`src/rtl/iir_pkg.sv`:
```
// Shared Q-format definitions for the iir low-pass filter and its inverse.
// Both blocks size their datapaths from these constants.
package iir_pkg;

    localparam int width_c = 10;
    localparam int frac_c  = 4;
    localparam int shift_c = 2;

    localparam int in_w   = width_c + frac_c;
    localparam int diff_w = in_w + 1;
    localparam int sum_w  = in_w + 2 + shift_c;

    // Clamp v into the signed range of a w-bit integer.
    function automatic logic signed [sum_w-1:0] sat_signed(
        input logic signed [sum_w-1:0] v,
        input int                      w
    );
        logic signed [sum_w-1:0] lo;
        logic signed [sum_w-1:0] hi;
        logic signed [sum_w-1:0] r;
        lo = -(sum_w'(1) <<< (w - 1));
        hi = ~lo;
        r  = v;
        if (v < lo) begin
            r = lo;
        end else if (v > hi) begin
            r = hi;
        end
        return r;
    endfunction

endpackage

```
`src/rtl/elastic.sv`:
```
// One-entry valid/ready output register; a new word may replace the held
// word in the same cycle it is consumed.
module elastic
    import iir_pkg::*;
#(
    parameter int width_p = width_c
) (
    input  logic               clk_i,
    input  logic               reset_i,
    input  logic               valid_i,
    input  logic [width_p-1:0] data_i,
    output logic               ready_o,
    output logic               valid_o,
    output logic [width_p-1:0] data_o,
    input  logic               ready_i
);

    logic               r_valid;
    logic [width_p-1:0] r_data;
    logic               w_ready;
    logic               w_load;

    assign w_ready = ~r_valid | ready_i;
    assign w_load  = valid_i & w_ready;

    always_ff @(posedge clk_i) begin
        if (!reset_i) begin
            r_valid <= 1'b0;
            r_data  <= '0;
        end else if (w_load) begin
            r_valid <= 1'b1;
            r_data  <= data_i;
        end else if (ready_i) begin
            r_valid <= 1'b0;
        end
    end

    assign ready_o = w_ready;
    assign valid_o = r_valid;
    assign data_o  = r_data;

endmodule

```
`src/rtl/iir_inv.sv`:
```
// Inverse first-order low-pass: rebuilds x[n] from the filter state y[n]
// as y[n-1] + (y[n]-y[n-1]) * 2^shift_p, rounded and saturated.
module iir_inv
    import iir_pkg::*;
#(
    parameter int width_p = width_c,
    parameter int frac_p  = frac_c,
    parameter int shift_p = shift_c
) (
    input  logic                              clk_i,
    input  logic                              reset_i,
    input  logic                              valid_i,
    input  logic signed [width_p+frac_p-1:0]  data_i,
    output logic                              ready_o,
    output logic                              valid_o,
    output logic signed [width_p-1:0]         data_o,
    input  logic                              ready_i,
    output logic                              sat_o
);

    logic signed [in_w-1:0]           w_y;
    logic signed [in_w-1:0]           r_yprev;
    logic signed [diff_w-1:0]         w_diff;
    logic signed [diff_w+shift_p-1:0] w_scaled;
    logic signed [sum_w-1:0]          w_sum;
    logic signed [sum_w-1:0]          w_rnd;
    logic signed [sum_w-1:0]          w_sat;
    logic signed [width_p-1:0]        w_res;
    logic                             w_clip;
    logic                             w_ready;
    logic                             w_fire;
    logic                             r_sat;

    assign w_y      = data_i;
    assign w_diff   = diff_w'(w_y) - diff_w'(r_yprev);
    assign w_scaled = (diff_w + shift_p)'(w_diff) <<< shift_p;
    assign w_sum    = sum_w'(r_yprev) + sum_w'(w_scaled);

    // Round half up; with no fractional bits there is nothing to round.
    if (frac_p > 0) begin : g_round
        assign w_rnd = (w_sum + (sum_w'(1) <<< (frac_p - 1))) >>> frac_p;
    end else begin : g_trunc
        assign w_rnd = w_sum;
    end

    assign w_sat  = sat_signed(w_rnd, width_p);
    assign w_clip = (w_sat != w_rnd);
    assign w_res  = w_sat[width_p-1:0];
    assign w_fire = valid_i & w_ready;

    always_ff @(posedge clk_i) begin
        if (!reset_i) begin
            r_yprev <= '0;
            r_sat   <= 1'b0;
        end else if (w_fire) begin
            r_yprev <= w_y;
            if (w_clip) begin
                r_sat <= 1'b1;
            end
        end
    end

    elastic #(
        .width_p (width_p)
    ) u_out (
        .clk_i   (clk_i),
        .reset_i (reset_i),
        .valid_i (valid_i),
        .data_i  (w_res),
        .ready_o (w_ready),
        .valid_o (valid_o),
        .data_o  (data_o),
        .ready_i (ready_i)
    );

    assign ready_o = w_ready;
    assign sat_o   = r_sat;

endmodule

```
`config.mk`:
```
export PLATFORM = asap7
export DESIGN_NAME = iir_inv
export DESIGN_NICKNAME = d
export VERILOG_FILES = /design/src/rtl/iir_pkg.sv /design/src/rtl/elastic.sv /design/src/rtl/iir_inv.sv
export SDC_FILE = /design/constraint.sdc
export NUM_CORES = 1
export LEC_CHECK = 0
export BUFFER_PORTS_ARGS = -buffer_cell BUFx2_ASAP7_75t_R
export CAP_MARGIN = 20
export CORE_UTILIZATION = 35
export CORNER = BC
export DETAILED_ROUTE_END_ITERATION = 6
export GPL_ROUTABILITY_DRIVEN = 0
export PLACE_DENSITY = 0.52
export SYNTH_ARGS = -nofsm -noshare
export SYNTH_HDL_FRONTEND = slang
export SYNTH_SLANG_ARGS = --single-unit
```
`constraint.sdc`:
```
# times in ps, capacitances in fF
create_clock -name clk_i -period 440 [get_ports clk_i]
set_input_delay 44 -clock clk_i [delete_from_list [all_inputs] [get_ports clk_i]]
set_output_delay 44 -clock clk_i [all_outputs]
set_load 10 [all_outputs]
```
==> metrics.txt, run 1 <==
# TYPE chip_impl_metric gauge
chip_impl_info{name="run_status",value="finished, final reports clean"} 1
chip_impl_metric{name="synth.lib_cells_used.distinct",unit=""} 50
chip_impl_metric{name="wl_per_cell",unit="µm"} 2.01
chip_impl_metric{name="skew",unit="ps"} 2.70
chip_impl_info{name="hp-start",value="data_i[12]"} 1
chip_impl_metric{name="leakage",unit="nW"} 35.7
chip_impl_metric{name="detail-route-antenna-nets",unit=""} 0
chip_impl_info{name="synth_area_leaders",value="DFFHQNx1, XNOR2x2, OA211x2, NAND2x1, AND2x2"} 1
chip_impl_metric{name="tightestPinTransition",unit="ps"} 155
chip_impl_metric{name="dr.pass1.iters",unit=""} 4
chip_impl_info{name="timing.critical_path.to_type",value="register"} 1
chip_impl_metric{name="die_width",unit="µm"} 14.1
chip_impl_info{name="origin_of_the_critical_flop_to_flop_path",value="r_yprev[0]$_SDFFE_PN0P_"} 1
chip_impl_metric{name="via_per_inst",unit=""} 7.27
chip_impl_metric{name="clk-insertion-delay-late",unit="ps"} 44
chip_impl_metric{name="synthArstFlopShare",unit=""} 0
chip_impl_metric{name="synth.yosys.seq_area_share",unit=""} 0.149
chip_impl_metric{name="power_share_of_the_combinational_group",unit=""} 0.687
chip_impl_info{name="cts-root-buf",value="BUFx4"} 1
chip_impl_metric{name="totalWireLength",unit="µm"} 1030
chip_impl_metric{name="final_net_count",unit=""} 446
chip_impl_metric{name="timing.critical_path.arrival",unit="ps"} 455
chip_impl_metric{name="die-height",unit="µm"} 14.1
chip_impl_metric{name="final-setup-viol-count",unit=""} 0
chip_impl_metric{name="clock_power_share",unit=""} 0.095
chip_impl_metric{name="finalHoldViolations",unit=""} 0
chip_impl_metric{name="cts.clk_slew.worst_paths",unit="ps"} 25
chip_impl_info{name="timing.hold.worst_endpoint",value="r_yprev[12]$_SDFFE_PN0P_"} 1
chip_impl_metric{name="antenna_cells",unit=""} 0
chip_impl_metric{name="switchingPower",unit="µW"} 233
chip_impl_metric{name="max_cap_violations",unit=""} 0
chip_impl_metric{name="detailed_place.area",unit="µm²"} 54.2
chip_impl_metric{name="cts_max_level",unit=""} 1
chip_impl_metric{name="drcViolationCount",unit=""} 0
chip_impl_info{name="hold_class",value="input pin to register"} 1
chip_impl_metric{name="crit_fanout",unit=""} 7
chip_impl_metric{name="ys_seq_elements",unit=""} 26
chip_impl_metric{name="placement_setup_slack",unit="ps"} 0.102
chip_impl_metric{name="cp.required",unit="ps"} 471
chip_impl_metric{name="achievable-frequency",unit="GHz"} 2.36
chip_impl_metric{name="r2r_cells",unit=""} 17
chip_impl_metric{name="initial_core_utilization",unit=""} 0.357
chip_impl_metric{name="postSynthCellCount",unit=""} 402
chip_impl_info{name="yosys_most_used_dff",value="DFFHQNx1"} 1
chip_impl_metric{name="cts-root-to-sink-buffers",unit=""} 2
chip_impl_metric{name="worst_hold_path.num_cells",unit=""} 2
chip_impl_info{name="worstSetupPathType",value="register to register"} 1
chip_impl_metric{name="grt_usage",unit=""} 0.0643
chip_impl_metric{name="dr_total_vias",unit=""} 3716
chip_impl_metric{name="floorplan.core_area",unit="µm²"} 142
chip_impl_metric{name="global_route_wire_length_before_repair",unit="µm"} 1650
chip_impl_metric{name="synth-warning-count",unit=""} 1
chip_impl_info{name="worst_setup_path_start_kind",value="register"} 1
chip_impl_metric{name="power.density_cell_area",unit="mW/mm²"} 9910
chip_impl_metric{name="synthesized_area_per_cell",unit="µm²"} 0.127
chip_impl_metric{name="rows",unit=""} 44
chip_impl_metric{name="area_growth",unit="%"} 7.37
chip_impl_info{name="regToRegEndpoint",value="u_out.data_o[4]$_SDFFE_PN0P_"} 1
chip_impl_metric{name="reg2reg_setup_slack",unit="ps"} 16
chip_impl_info{name="final_common_cell",value="NAND2x1"} 1
chip_impl_metric{name="design.portCount",unit=""} 31
chip_impl_metric{name="slew_headroom",unit=""} 0.516
chip_impl_metric{name="dp_hpwl",unit="µm"} 823
chip_impl_metric{name="grt_remaining_overflow",unit=""} 0
chip_impl_metric{name="min_period_over_period",unit=""} 0.963
chip_impl_info{name="leading_cell_types_in_the_layout_fill_and_taps_excluded",value="NAND2x1, XNOR2x2, AND2x2"} 1
chip_impl_metric{name="post_cts_hold_buffer_count",unit=""} 0
chip_impl_metric{name="drt_iter0_markers",unit=""} 48
chip_impl_metric{name="drv_slew",unit=""} 0
chip_impl_metric{name="grt_max_degree",unit=""} 24
chip_impl_metric{name="share_of_layout_cells_above_drive_strength_1",unit=""} 0.485
chip_impl_metric{name="part_of_the_total_power_dissipated_in_sequential_elements",unit=""} 0.218
chip_impl_metric{name="sw_frac_of_total",unit=""} 0.431
chip_impl_info{name="grt_setup_unrepaired",value="no"} 1
chip_impl_info{name="tritoncts",value="done"} 1
chip_impl_info{name="synth_top_area_cell",value="DFFHQNx1"} 1
chip_impl_metric{name="design.die.area",unit="µm²"} 198
chip_impl_metric{name="cts_inserted_buffers",unit=""} 3
chip_impl_metric{name="layout_setup_ws",unit="ps"} 16.2
chip_impl_metric{name="finalCoreUtilization",unit=""} 0.383
chip_impl_metric{name="place.port_buffers",unit=""} 30
chip_impl_metric{name="tritoncts_num_sinks",unit=""} 26
chip_impl_metric{name="cellInternalPower",unit="µW"} 308
chip_impl_metric{name="mappedNetlistNets",unit=""} 424
chip_impl_metric{name="peakVddDrop",unit="µV"} 1600
chip_impl_metric{name="mappedNetlistArea",unit="µm²"} 50.9
chip_impl_metric{name="grt_pass1_vias",unit=""} 3435
chip_impl_metric{name="layout_min_cycle_time",unit="ps"} 424
chip_impl_metric{name="layout.cell_area.non_filler",unit="µm²"} 54.6
chip_impl_metric{name="top_area_cell_type_share_of_the_netlist_area",unit=""} 0.149
-- synthesized netlist by cell type (4+ instances only) --
master	count
NAND2x1	36
XNOR2x2	32
AND2x2	31
OA211x2	28
INVx1	27
AO21x1	26
DFFHQNx1	26
OR2x2	15
XOR2x2	14
NOR2x1	12
BUFx2	10
OR3x1	10
AOI221x1	9
AO22x1	8
MAJx2	8
AND3x1	7
AO211x2	7
AO221x1	7
OA21x2	7
AOI211x1	6
NAND3x1	6
BUFx6f	5
OR4x1	5
AO21x2	4
AOI21x1	4
BUFx3	4
FAx1	4
NOR3x1	4
OA22x2	4
OAI21x1	4
OAI22x1	4
-- sequential cells by signal, summed over array words and instances (netlist names) --
name / count
u_out.valid_o: 1
u_out.data_o: 10
sat_o: 1
r_yprev: 14
-- worst max path at each step --
| stage | startpoint | to | slack [ps] | cells past startpoint |
|---|---|---|---|---|
| floorplan | r_yprev[0]$_SDFFE_PN0P_ | u_out.data_o[0]$_SDFFE_PN0P_ | -2 | 16 |
| global placement | data_i[1] | u_out.data_o[2]$_SDFFE_PN0P_ | 4 | 17 |
| detailed placement | data_i[1] | u_out.data_o[2]$_SDFFE_PN0P_ | 0.1 | 16 |
| CTS | r_yprev[1]$_SDFFE_PN0P_ | u_out.data_o[4]$_SDFFE_PN0P_ | 15 | 16 |
| global route | r_yprev[1]$_SDFFE_PN0P_ | u_out.data_o[4]$_SDFFE_PN0P_ | 1 | 16 |
| finish | r_yprev[0]$_SDFFE_PN0P_ | u_out.data_o[4]$_SDFFE_PN0P_ | 16 | 17 |
-- metal layers --
layer / vias up / wire (µm) / track usage
M1: 1488 / - / -
M2: 2084 / 432 / 0.148
M3: 119 / 521 / 0.136
M4: 25 / 44 / 0.0101
M5: 0 / 26 / 0.0163
M6: 0 / 0 / 0
M7: - / 0 / 0
-- final cells by class --
cell class              instances  area (µm²)
repair buffers                 40        3.06
fillers                       707        87.8
multi-input cells             326        39.8
well taps                      88        2.57
clock buffers                   3       0.306
clock inverters                 1      0.0729
flip-flops and latches         26        7.58
inverters                      27        1.18
-- power groups by stage --
stage | Sequential (mW) | Combinational [mW] | Clock, mW
after floorplan | 0.115 | 0.343 | 0
after global placement | 0.122 | 0.372 | 0
after detailed placement | 0.122 | 0.373 | 0
after CTS | 0.118 | 0.374 | 0.0518
after global routing | 0.119 | 0.387 | 0.0552
final | 0.118 | 0.372 | 0.0513
-- worst max-delay path: stages (launching register included) --
cell and delay [ps]:
DFFHQNx1 44, NOR2x1 16, FAx1 25, XNOR2x2 30, XNOR2x2 22, XNOR2x2 26, FAx1 22, FAx1 27
BUFx3 21, MAJx2 18, OA21x2 17, AOI211x1 14, NAND2x1 8, AO221x2 30, AO31x2 17, AND2x2 16
AO32x1 39, AOI221x1 16
-- repair_timing --
| item | in CTS | in global routing |
|---|---|---|
| endpoints found under the setup margin | 0 | 1 |
| endpoints found under the hold margin | 0 | 0 |
| resized for setup | 0 | 0 |
| setup buffers | 0 | 0 |
-- logic make-up after synthesis --
| kind of cell | after synthesis | synth area share |
|---|---|---|
| flops | 26 | 0.149 |
| fa+ha+maj | 12 | 0.0367 |
| simple gates | 136 | 0.255 |
| xor+xnor | 48 | 0.152 |
| compound gates | 130 | 0.339 |
| buf+inv | 50 | 0.0677 |
-- metrics by stage --
step,TNS (ps),instances,hold WS (ps),total power [mW]
floorplan,-3.36,402,39.2,0.457
global placement,0,507,40.9,0.494
detailed placement,0,507,41.4,0.495
CTS,0,511,22.5,0.544
global route,0,511,22.8,0.562
finish,0,511,23.6,0.541
Note: power is estimated with default switching activity, not from simulation.
==> inputs of run 2 (changes only) <==
Settings changed: ABC_AREA set to 1.
==> metrics.txt, run 2 <==
# TYPE chip_impl_metric gauge
chip_impl_metric{name="detail-route-antenna-nets",unit=""} 0
chip_impl_info{name="hp-start",value="data_i[10]"} 1
chip_impl_metric{name="share_of_layout_cells_above_drive_strength_1",unit=""} 0.284
chip_impl_metric{name="tritoncts_num_sinks",unit=""} 26
chip_impl_metric{name="timing.critical_path.arrival",unit="ps"} 445
chip_impl_metric{name="antenna_cells",unit=""} 0
chip_impl_metric{name="mappedNetlistNets",unit=""} 486
chip_impl_metric{name="final_net_count",unit=""} 513
chip_impl_metric{name="largest_register_ff_count",unit=""} 14
chip_impl_metric{name="cts_setup_buffers",unit=""} 0
chip_impl_metric{name="floorplan.core_area",unit="µm²"} 150
chip_impl_metric{name="dr_total_vias",unit=""} 3642
chip_impl_metric{name="r2r_cells",unit=""} 20
chip_impl_metric{name="totalWireLength",unit="µm"} 992
chip_impl_metric{name="layout_min_cycle_time",unit="ps"} 412
chip_impl_metric{name="design.die.area",unit="µm²"} 206
chip_impl_metric{name="rows",unit=""} 45
chip_impl_metric{name="cts_inserted_buffers",unit=""} 3
chip_impl_metric{name="skew",unit="ps"} 3.10
chip_impl_info{name="tritoncts",value="done"} 1
chip_impl_metric{name="die-height",unit="µm"} 14.3
chip_impl_metric{name="via_per_inst",unit=""} 6.28
chip_impl_metric{name="design.portCount",unit=""} 31
chip_impl_info{name="largest-register",value="r_yprev"} 1
chip_impl_metric{name="synth.lib_cells_used.distinct",unit=""} 30
chip_impl_metric{name="grt_max_degree",unit=""} 20
chip_impl_metric{name="totalNegativeSetupSlack",unit="ps"} 0
chip_impl_info{name="cts-root-buf",value="BUFx4"} 1
chip_impl_metric{name="postSynthCellCount",unit=""} 464
chip_impl_metric{name="cts_max_level",unit=""} 1
chip_impl_info{name="synth_common_cells",value="INVx1, AOI21x1, NAND2x1, NOR2x1, OAI21x1"} 1
chip_impl_metric{name="synthesized_area_per_cell",unit="µm²"} 0.115
chip_impl_metric{name="initial_core_utilization",unit=""} 0.356
chip_impl_metric{name="ys_seq_elements",unit=""} 26
chip_impl_metric{name="crit_fanout",unit=""} 9
chip_impl_metric{name="dr.pass1.iters",unit=""} 3
chip_impl_info{name="timing.critical_path.to_type",value="register"} 1
chip_impl_metric{name="grt_usage",unit=""} 0.0611
chip_impl_metric{name="peakVddDrop",unit="µV"} 1710
chip_impl_metric{name="finalHoldViolations",unit=""} 0
chip_impl_metric{name="area_growth",unit="%"} 8.10
chip_impl_metric{name="max_cap_violations",unit=""} 0
chip_impl_metric{name="dp_hpwl",unit="µm"} 844
chip_impl_info{name="yosys_most_used_dff",value="DFFHQNx1"} 1
chip_impl_metric{name="achievable-frequency",unit="GHz"} 2.43
chip_impl_info{name="grt_setup_unrepaired",value="no"} 1
chip_impl_info{name="critPathSlowestCell",value="DFFHQNx1"} 1
chip_impl_metric{name="placedCellCount",unit=""} 576
chip_impl_metric{name="drt_iter0_markers",unit=""} 76
chip_impl_metric{name="reg2reg_setup_slack",unit="ps"} 28
chip_impl_metric{name="slew_headroom",unit=""} 0.611
chip_impl_metric{name="post_cts_hold_buffer_count",unit=""} 0
chip_impl_metric{name="final-setup-viol-count",unit=""} 0
chip_impl_metric{name="grt_pass1_vias",unit=""} 3519
chip_impl_metric{name="clk-insertion-delay-late",unit="ps"} 44
chip_impl_metric{name="synth-warning-count",unit=""} 1
chip_impl_info{name="crit_path_start",value="r_yprev[0]$_SDFFE_PN0P_"} 1
chip_impl_metric{name="post_cts.resized_instances",unit=""} 0
chip_impl_metric{name="tightestPinTransition",unit="ps"} 124
chip_impl_metric{name="mappedNetlistArea",unit="µm²"} 53.3
chip_impl_info{name="leading_cell_types_in_the_layout_fill_and_taps_excluded",value="INVx1, AOI21x1, NAND2x1"} 1
chip_impl_metric{name="power.density_cell_area",unit="mW/mm²"} 9580
chip_impl_metric{name="cpPeakStageDelay",unit="ps"} 49
chip_impl_metric{name="die_width",unit="µm"} 14.3
chip_impl_info{name="final_common_cell",value="INVx1"} 1
chip_impl_metric{name="synth.yosys.seq_area_share",unit=""} 0.142
chip_impl_info{name="synth_area_leaders",value="DFFHQNx1, AOI21x1, OAI21x1, NAND2x1, XOR2x2"} 1
chip_impl_metric{name="top_area_cell_type_share_of_the_netlist_area",unit=""} 0.142
chip_impl_info{name="worstSetupPathType",value="register to register"} 1
chip_impl_metric{name="cts-root-to-sink-buffers",unit=""} 2
chip_impl_metric{name="synthArstFlopShare",unit=""} 0
chip_impl_info{name="timing.critical_path.to",value="u_out.data_o[8]$_SDFFE_PN0P_"} 1
chip_impl_metric{name="leakage",unit="nW"} 35.3
chip_impl_info{name="hold_class",value="input pin to register"} 1
chip_impl_metric{name="drv_slew",unit=""} 0
chip_impl_info{name="critPathMostFrequentCell",value="OAI21x1"} 1
chip_impl_info{name="regToRegEndpoint",value="u_out.data_o[8]$_SDFFE_PN0P_"} 1
chip_impl_metric{name="min_period_over_period",unit=""} 0.937
chip_impl_metric{name="wl_per_cell",unit="µm"} 1.71
chip_impl_info{name="synth_most_common_cell",value="INVx1"} 1
chip_impl_metric{name="drcViolationCount",unit=""} 0
chip_impl_info{name="worst_setup_path_start_kind",value="register"} 1
chip_impl_metric{name="cts.clk_slew.worst_paths",unit="ps"} 24
chip_impl_info{name="synth_top_area_cell",value="DFFHQNx1"} 1
chip_impl_metric{name="cp.required",unit="ps"} 473
chip_impl_info{name="run_status",value="finished, final reports clean"} 1
chip_impl_metric{name="place.port_buffers",unit=""} 30
chip_impl_metric{name="finalNonFillerCells",unit=""} 580
chip_impl_info{name="origin_of_the_critical_flop_to_flop_path",value="r_yprev[0]$_SDFFE_PN0P_"} 1
chip_impl_info{name="cell_chain_of_the_critical_path",value="NOR2x2 > FAx1 > OAI21x1 > INVx1 > OAI21x1 > OAI21x1 > NOR2x1 > OAI21x1 > NAND3x1 > NAND2x2 > NOR2x1 > NAND2x1 > AOI21x1 > OAI21x1 > XOR2x2 > NAND2x1 > OAI21x1 > NAND2x1 > NAND2x1 > AOI21x1"} 1
chip_impl_metric{name="grt_remaining_overflow",unit=""} 0
chip_impl_metric{name="global_route_wire_length_before_repair",unit="µm"} 1650
run 2: routing by layer:
layer / vias to the layer above / routed length (µm) / track usage
M7: - / 0 / 0
M6: 0 / 0 / 0
M5: 0 / 16 / 0.0121
M4: 15 / 46 / 0.0128
M3: 93 / 491 / 0.125
M2: 2002 / 438 / 0.145
M1: 1532 / - / -
run 2: worst max-delay path: cells and delay by family (launching register included):
kind            cells  cell delay, ps
buf+inv             1              11
xor+xnor            1              26
compound gates      8             142
flops               1              49
simple gates        9             141
fa+ha+maj           1              27
run 2: worst min path at each step:
stage               cells past startpoint                  endpoint  slack (ps)
floorplan                               1        sat_o$_SDFFE_PN0P_          35
global placement                        1        sat_o$_SDFFE_PN0P_          37
detailed placement                      1        sat_o$_SDFFE_PN0P_          37
CTS                                     2  r_yprev[10]$_SDFFE_PN0P_          14
global route                            2  r_yprev[10]$_SDFFE_PN0P_          14
finish                                  2  r_yprev[10]$_SDFFE_PN0P_          15
run 2: cell families after synthesis:
group,share of synthesized area
AND/OR/NAND/NOR,0.311
AO/OA/AOI/OAI,0.320
XOR/XNOR,0.118
adder cells (fa/ha/maj),0.0252
buffers and inverters,0.0829
flip-flops,0.142
run 2: area by class of cell:
cell class              count  area (µm²)
well taps                  90        2.62
inverters                  70        3.11
flip-flops and latches     26        7.58
fillers                   773        92.0
clock inverters             1      0.0729
clock buffers               3       0.306
repair buffers             35        2.62
multi-input cells         355        41.3
run 2: report_power, final:
part           internal, mW  switching, mW  total [mW]
sequential            0.104         0.0112       0.115
combinational         0.145          0.239       0.384
clock                0.0179         0.0343      0.0523
run 2: stage by stage:
step | cell area [µm²] | power (mW) | worst slack, ps | util | hold slack, ps
final | 57.6 | 0.552 | 27.9 | 0.385 | 15.1
after global routing | 57.6 | 0.575 | 10.0 | 0.385 | 13.6
after CTS | 57.6 | 0.556 | 27.6 | 0.385 | 14.4
after detailed placement | 57.2 | 0.506 | 9.58 | 0.383 | 36.8
after global placement | 57.2 | 0.504 | 14.2 | 0.383 | 36.8
after floorplan | 53.3 | 0.467 | 31.0 | - | 35.3
==> inputs of run 3 (changes only) <==
Settings changed: BUFFER_PORTS_ARGS -buffer_cell BUFx2_ASAP7_75t_R to unset, DONT_BUFFER_PORTS set to 1, PLACE_DENSITY 0.52 to 0.48.
Clock period 440 ps to 394 ps, I/O delays scaled along.
==> metrics.txt, run 3 (synthesis results as in run 2) <==
# TYPE chip_impl_metric gauge
chip_impl_metric{name="drt_iter0_markers",unit=""} 35
chip_impl_metric{name="final-setup-viol-count",unit=""} 0
chip_impl_info{name="run_status",value="finished, final reports clean"} 1
chip_impl_metric{name="min_period_over_period",unit=""} 0.994
chip_impl_metric{name="design.die.area",unit="µm²"} 206
chip_impl_metric{name="wl_per_cell",unit="µm"} 1.70
chip_impl_info{name="grt_setup_unrepaired",value="yes"} 1
chip_impl_metric{name="floorplan.core_area",unit="µm²"} 150
chip_impl_metric{name="timing.critical_path.arrival",unit="ps"} 424
chip_impl_metric{name="dr.pass1.iters",unit=""} 3
chip_impl_metric{name="seqCellArea",unit="µm²"} 7.60
chip_impl_info{name="worstSetupPathType",value="register to register"} 1
chip_impl_metric{name="skew",unit="ps"} 2.68
chip_impl_metric{name="grt_max_degree",unit=""} 16
chip_impl_metric{name="worst_hold_path.num_cells",unit=""} 2
chip_impl_info{name="largest-register",value="r_yprev"} 1
chip_impl_info{name="timing.critical_path.to_type",value="register"} 1
chip_impl_metric{name="power.density_cell_area",unit="mW/mm²"} 10800
chip_impl_metric{name="drv_slew",unit=""} 0
chip_impl_info{name="cell_chain_of_the_critical_path",value="NOR2x2 > FAx1 > XNOR2x2 > OR3x1 > FAx1 > FAx1 > FAx1 > BUFx6f > NAND3x1 > NAND2x1 > AOI21x1 > XOR2x1 > NAND2x1 > OAI21x1 > BUFx3 > NAND2x1 > NAND2x1 > AOI21x1"} 1
chip_impl_metric{name="cpPeakStageDelay",unit="ps"} 49
chip_impl_metric{name="via_per_inst",unit=""} 6.10
chip_impl_metric{name="grt_pass1_vias",unit=""} 3620
chip_impl_info{name="worst_setup_path_start_kind",value="register"} 1
chip_impl_metric{name="finalHoldViolations",unit=""} 0
chip_impl_metric{name="crit_fanout",unit=""} 4
chip_impl_metric{name="clk-insertion-delay-late",unit="ps"} 43
chip_impl_info{name="tritoncts",value="done"} 1
chip_impl_info{name="leading_cell_types_in_the_layout_fill_and_taps_excluded",value="INVx1, AOI21x1, NAND2x1"} 1
chip_impl_metric{name="design.portCount",unit=""} 31
chip_impl_metric{name="peakVddDrop",unit="µV"} 2510
chip_impl_metric{name="area_growth",unit="%"} 12.4
chip_impl_metric{name="achievable-frequency",unit="GHz"} 2.55
chip_impl_info{name="critPathSlowestCell",value="DFFHQNx2"} 1
chip_impl_metric{name="finalNonFillerCells",unit=""} 599
chip_impl_metric{name="dp_hpwl",unit="µm"} 861
chip_impl_metric{name="layout_setup_ws",unit="ps"} 2.41
chip_impl_metric{name="die_width",unit="µm"} 14.3
chip_impl_metric{name="slew_headroom",unit=""} 0.605
chip_impl_metric{name="cts-root-to-sink-buffers",unit=""} 2
chip_impl_metric{name="placement_setup_slack",unit="ps"} 0.184
chip_impl_metric{name="drcViolationCount",unit=""} 0
chip_impl_metric{name="multiInputGateArea",unit="µm²"} 41.6
chip_impl_metric{name="cp.required",unit="ps"} 426
chip_impl_metric{name="r2r_cells",unit=""} 18
chip_impl_info{name="hold_class",value="input pin to register"} 1
chip_impl_metric{name="tritoncts_num_sinks",unit=""} 26
chip_impl_metric{name="share_of_layout_cells_above_drive_strength_1",unit=""} 0.320
chip_impl_info{name="final_common_cell",value="INVx1"} 1
chip_impl_metric{name="layout.filler_cells",unit=""} 784
chip_impl_metric{name="global_route_wire_length_before_repair",unit="µm"} 1700
chip_impl_metric{name="dr_total_vias",unit=""} 3652
chip_impl_metric{name="place.port_buffers",unit=""} 0
chip_impl_metric{name="grt_usage",unit=""} 0.0623
chip_impl_metric{name="detail-route-antenna-nets",unit=""} 0
chip_impl_metric{name="finalCoreUtilization",unit=""} 0.400
chip_impl_metric{name="whs",unit="ps"} 2.75
chip_impl_metric{name="placedCellCount",unit=""} 569
chip_impl_metric{name="max_cap_violations",unit=""} 0
chip_impl_metric{name="grt_remaining_overflow",unit=""} 0
chip_impl_metric{name="tightestPinTransition",unit="ps"} 127
chip_impl_metric{name="leakage",unit="nW"} 37.9
chip_impl_metric{name="cts.clk_slew.worst_paths",unit="ps"} 23
chip_impl_metric{name="final_net_count",unit=""} 532
chip_impl_metric{name="cts_max_level",unit=""} 1
chip_impl_metric{name="rows",unit=""} 45
chip_impl_metric{name="totalWireLength",unit="µm"} 1020
chip_impl_info{name="cts-root-buf",value="BUFx4"} 1
chip_impl_metric{name="die-height",unit="µm"} 14.3
chip_impl_metric{name="antenna_cells",unit=""} 0
chip_impl_metric{name="initial_core_utilization",unit=""} 0.356
chip_impl_metric{name="reg2reg_setup_slack",unit="ps"} 2
chip_impl_metric{name="largest_register_ff_count",unit=""} 14
chip_impl_metric{name="cts_inserted_buffers",unit=""} 3
chip_impl_metric{name="layout_min_cycle_time",unit="ps"} 392
## run 3: cell count changes in the layout (fill, tap and decap cells not counted), moves of 2 or more
cell	change
BUFx2	-16
BUFx3	+32
NAND2x1	-2
INVx2	+2
BUFx6f	+2
NAND2x2	+2
INVx1	-2
## run 3: cell type report
cell class	count	share of cell area
clock buffers	3	0.00511
clock inverters	1	0.00122
repair buffers	53	0.0759
multi-input cells	356	0.695
inverters	70	0.0523
well taps	90	0.0438
flip-flops and latches	26	0.127
## run 3: through the flow
| step | instance area, µm² | TNS, ps | power (mW) |
|---|---|---|---|
| final | 59.9 | 0 | 0.646 |
| after global routing | 59.9 | -57.0 | 0.674 |
| after CTS | 58.6 | 0 | 0.633 |
| after detailed placement | 57.2 | 0 | 0.575 |
| after global placement | 57.2 | 0 | 0.573 |
| after floorplan | 53.3 | -92.7 | 0.522 |
## run 3: timing repair
action                     CTS  global route
hold buffers                14             0
setup endpoints to repair    0            10
setup buffers                0            11
gates resized for setup      0             5
hold endpoints to repair    14             0
## run 3: per-layer routing
metal	part of all wire	vias up	global-route usage	routed length, µm
M7	0	-	0	0
M6	0	0	0	0
M5	0.016	0	0.00972	16
M4	0.048	13	0.0158	49
M3	0.50	83	0.129	512
M2	0.43	1985	0.145	440
M1	-	1571	-	-
## run 3: worst paths after layout
| path | startpoint | end |
|---|---|---|
| setup reg to reg | r_yprev[0]$_SDFFE_PN0P_ | u_out.data_o[6]$_SDFFE_PN0P_ |
| hold / removal | valid_i | u_out.data_o[4]$_SDFFE_PN0P_ |
| setup / recovery | r_yprev[0]$_SDFFE_PN0P_ | u_out.data_o[6]$_SDFFE_PN0P_ |
| hold reg to reg | sat_o$_SDFFE_PN0P_ | sat_o$_SDFFE_PN0P_ |
## run 3: worst max-delay path: cells and delay by family (launching register included)
kind                       cells  cell delay [ps]
xor gates and xnor gates       2               52
DFF                            1               49
buffers and inverters          2               41
and+or+nand+nor                7               88
AOI/OAI and AO/OA              3               30
adders and majority gates      4              118
## run 3: where the power goes
| group | internal, mW | total, mW | switching [mW] |
|---|---|---|---|
| combinational | 0.188 | 0.463 | 0.275 |
| sequential | 0.116 | 0.126 | 0.0101 |
| clock | 0.0200 | 0.0566 | 0.0366 |
| total | 0.324 | 0.646 | 0.322 |
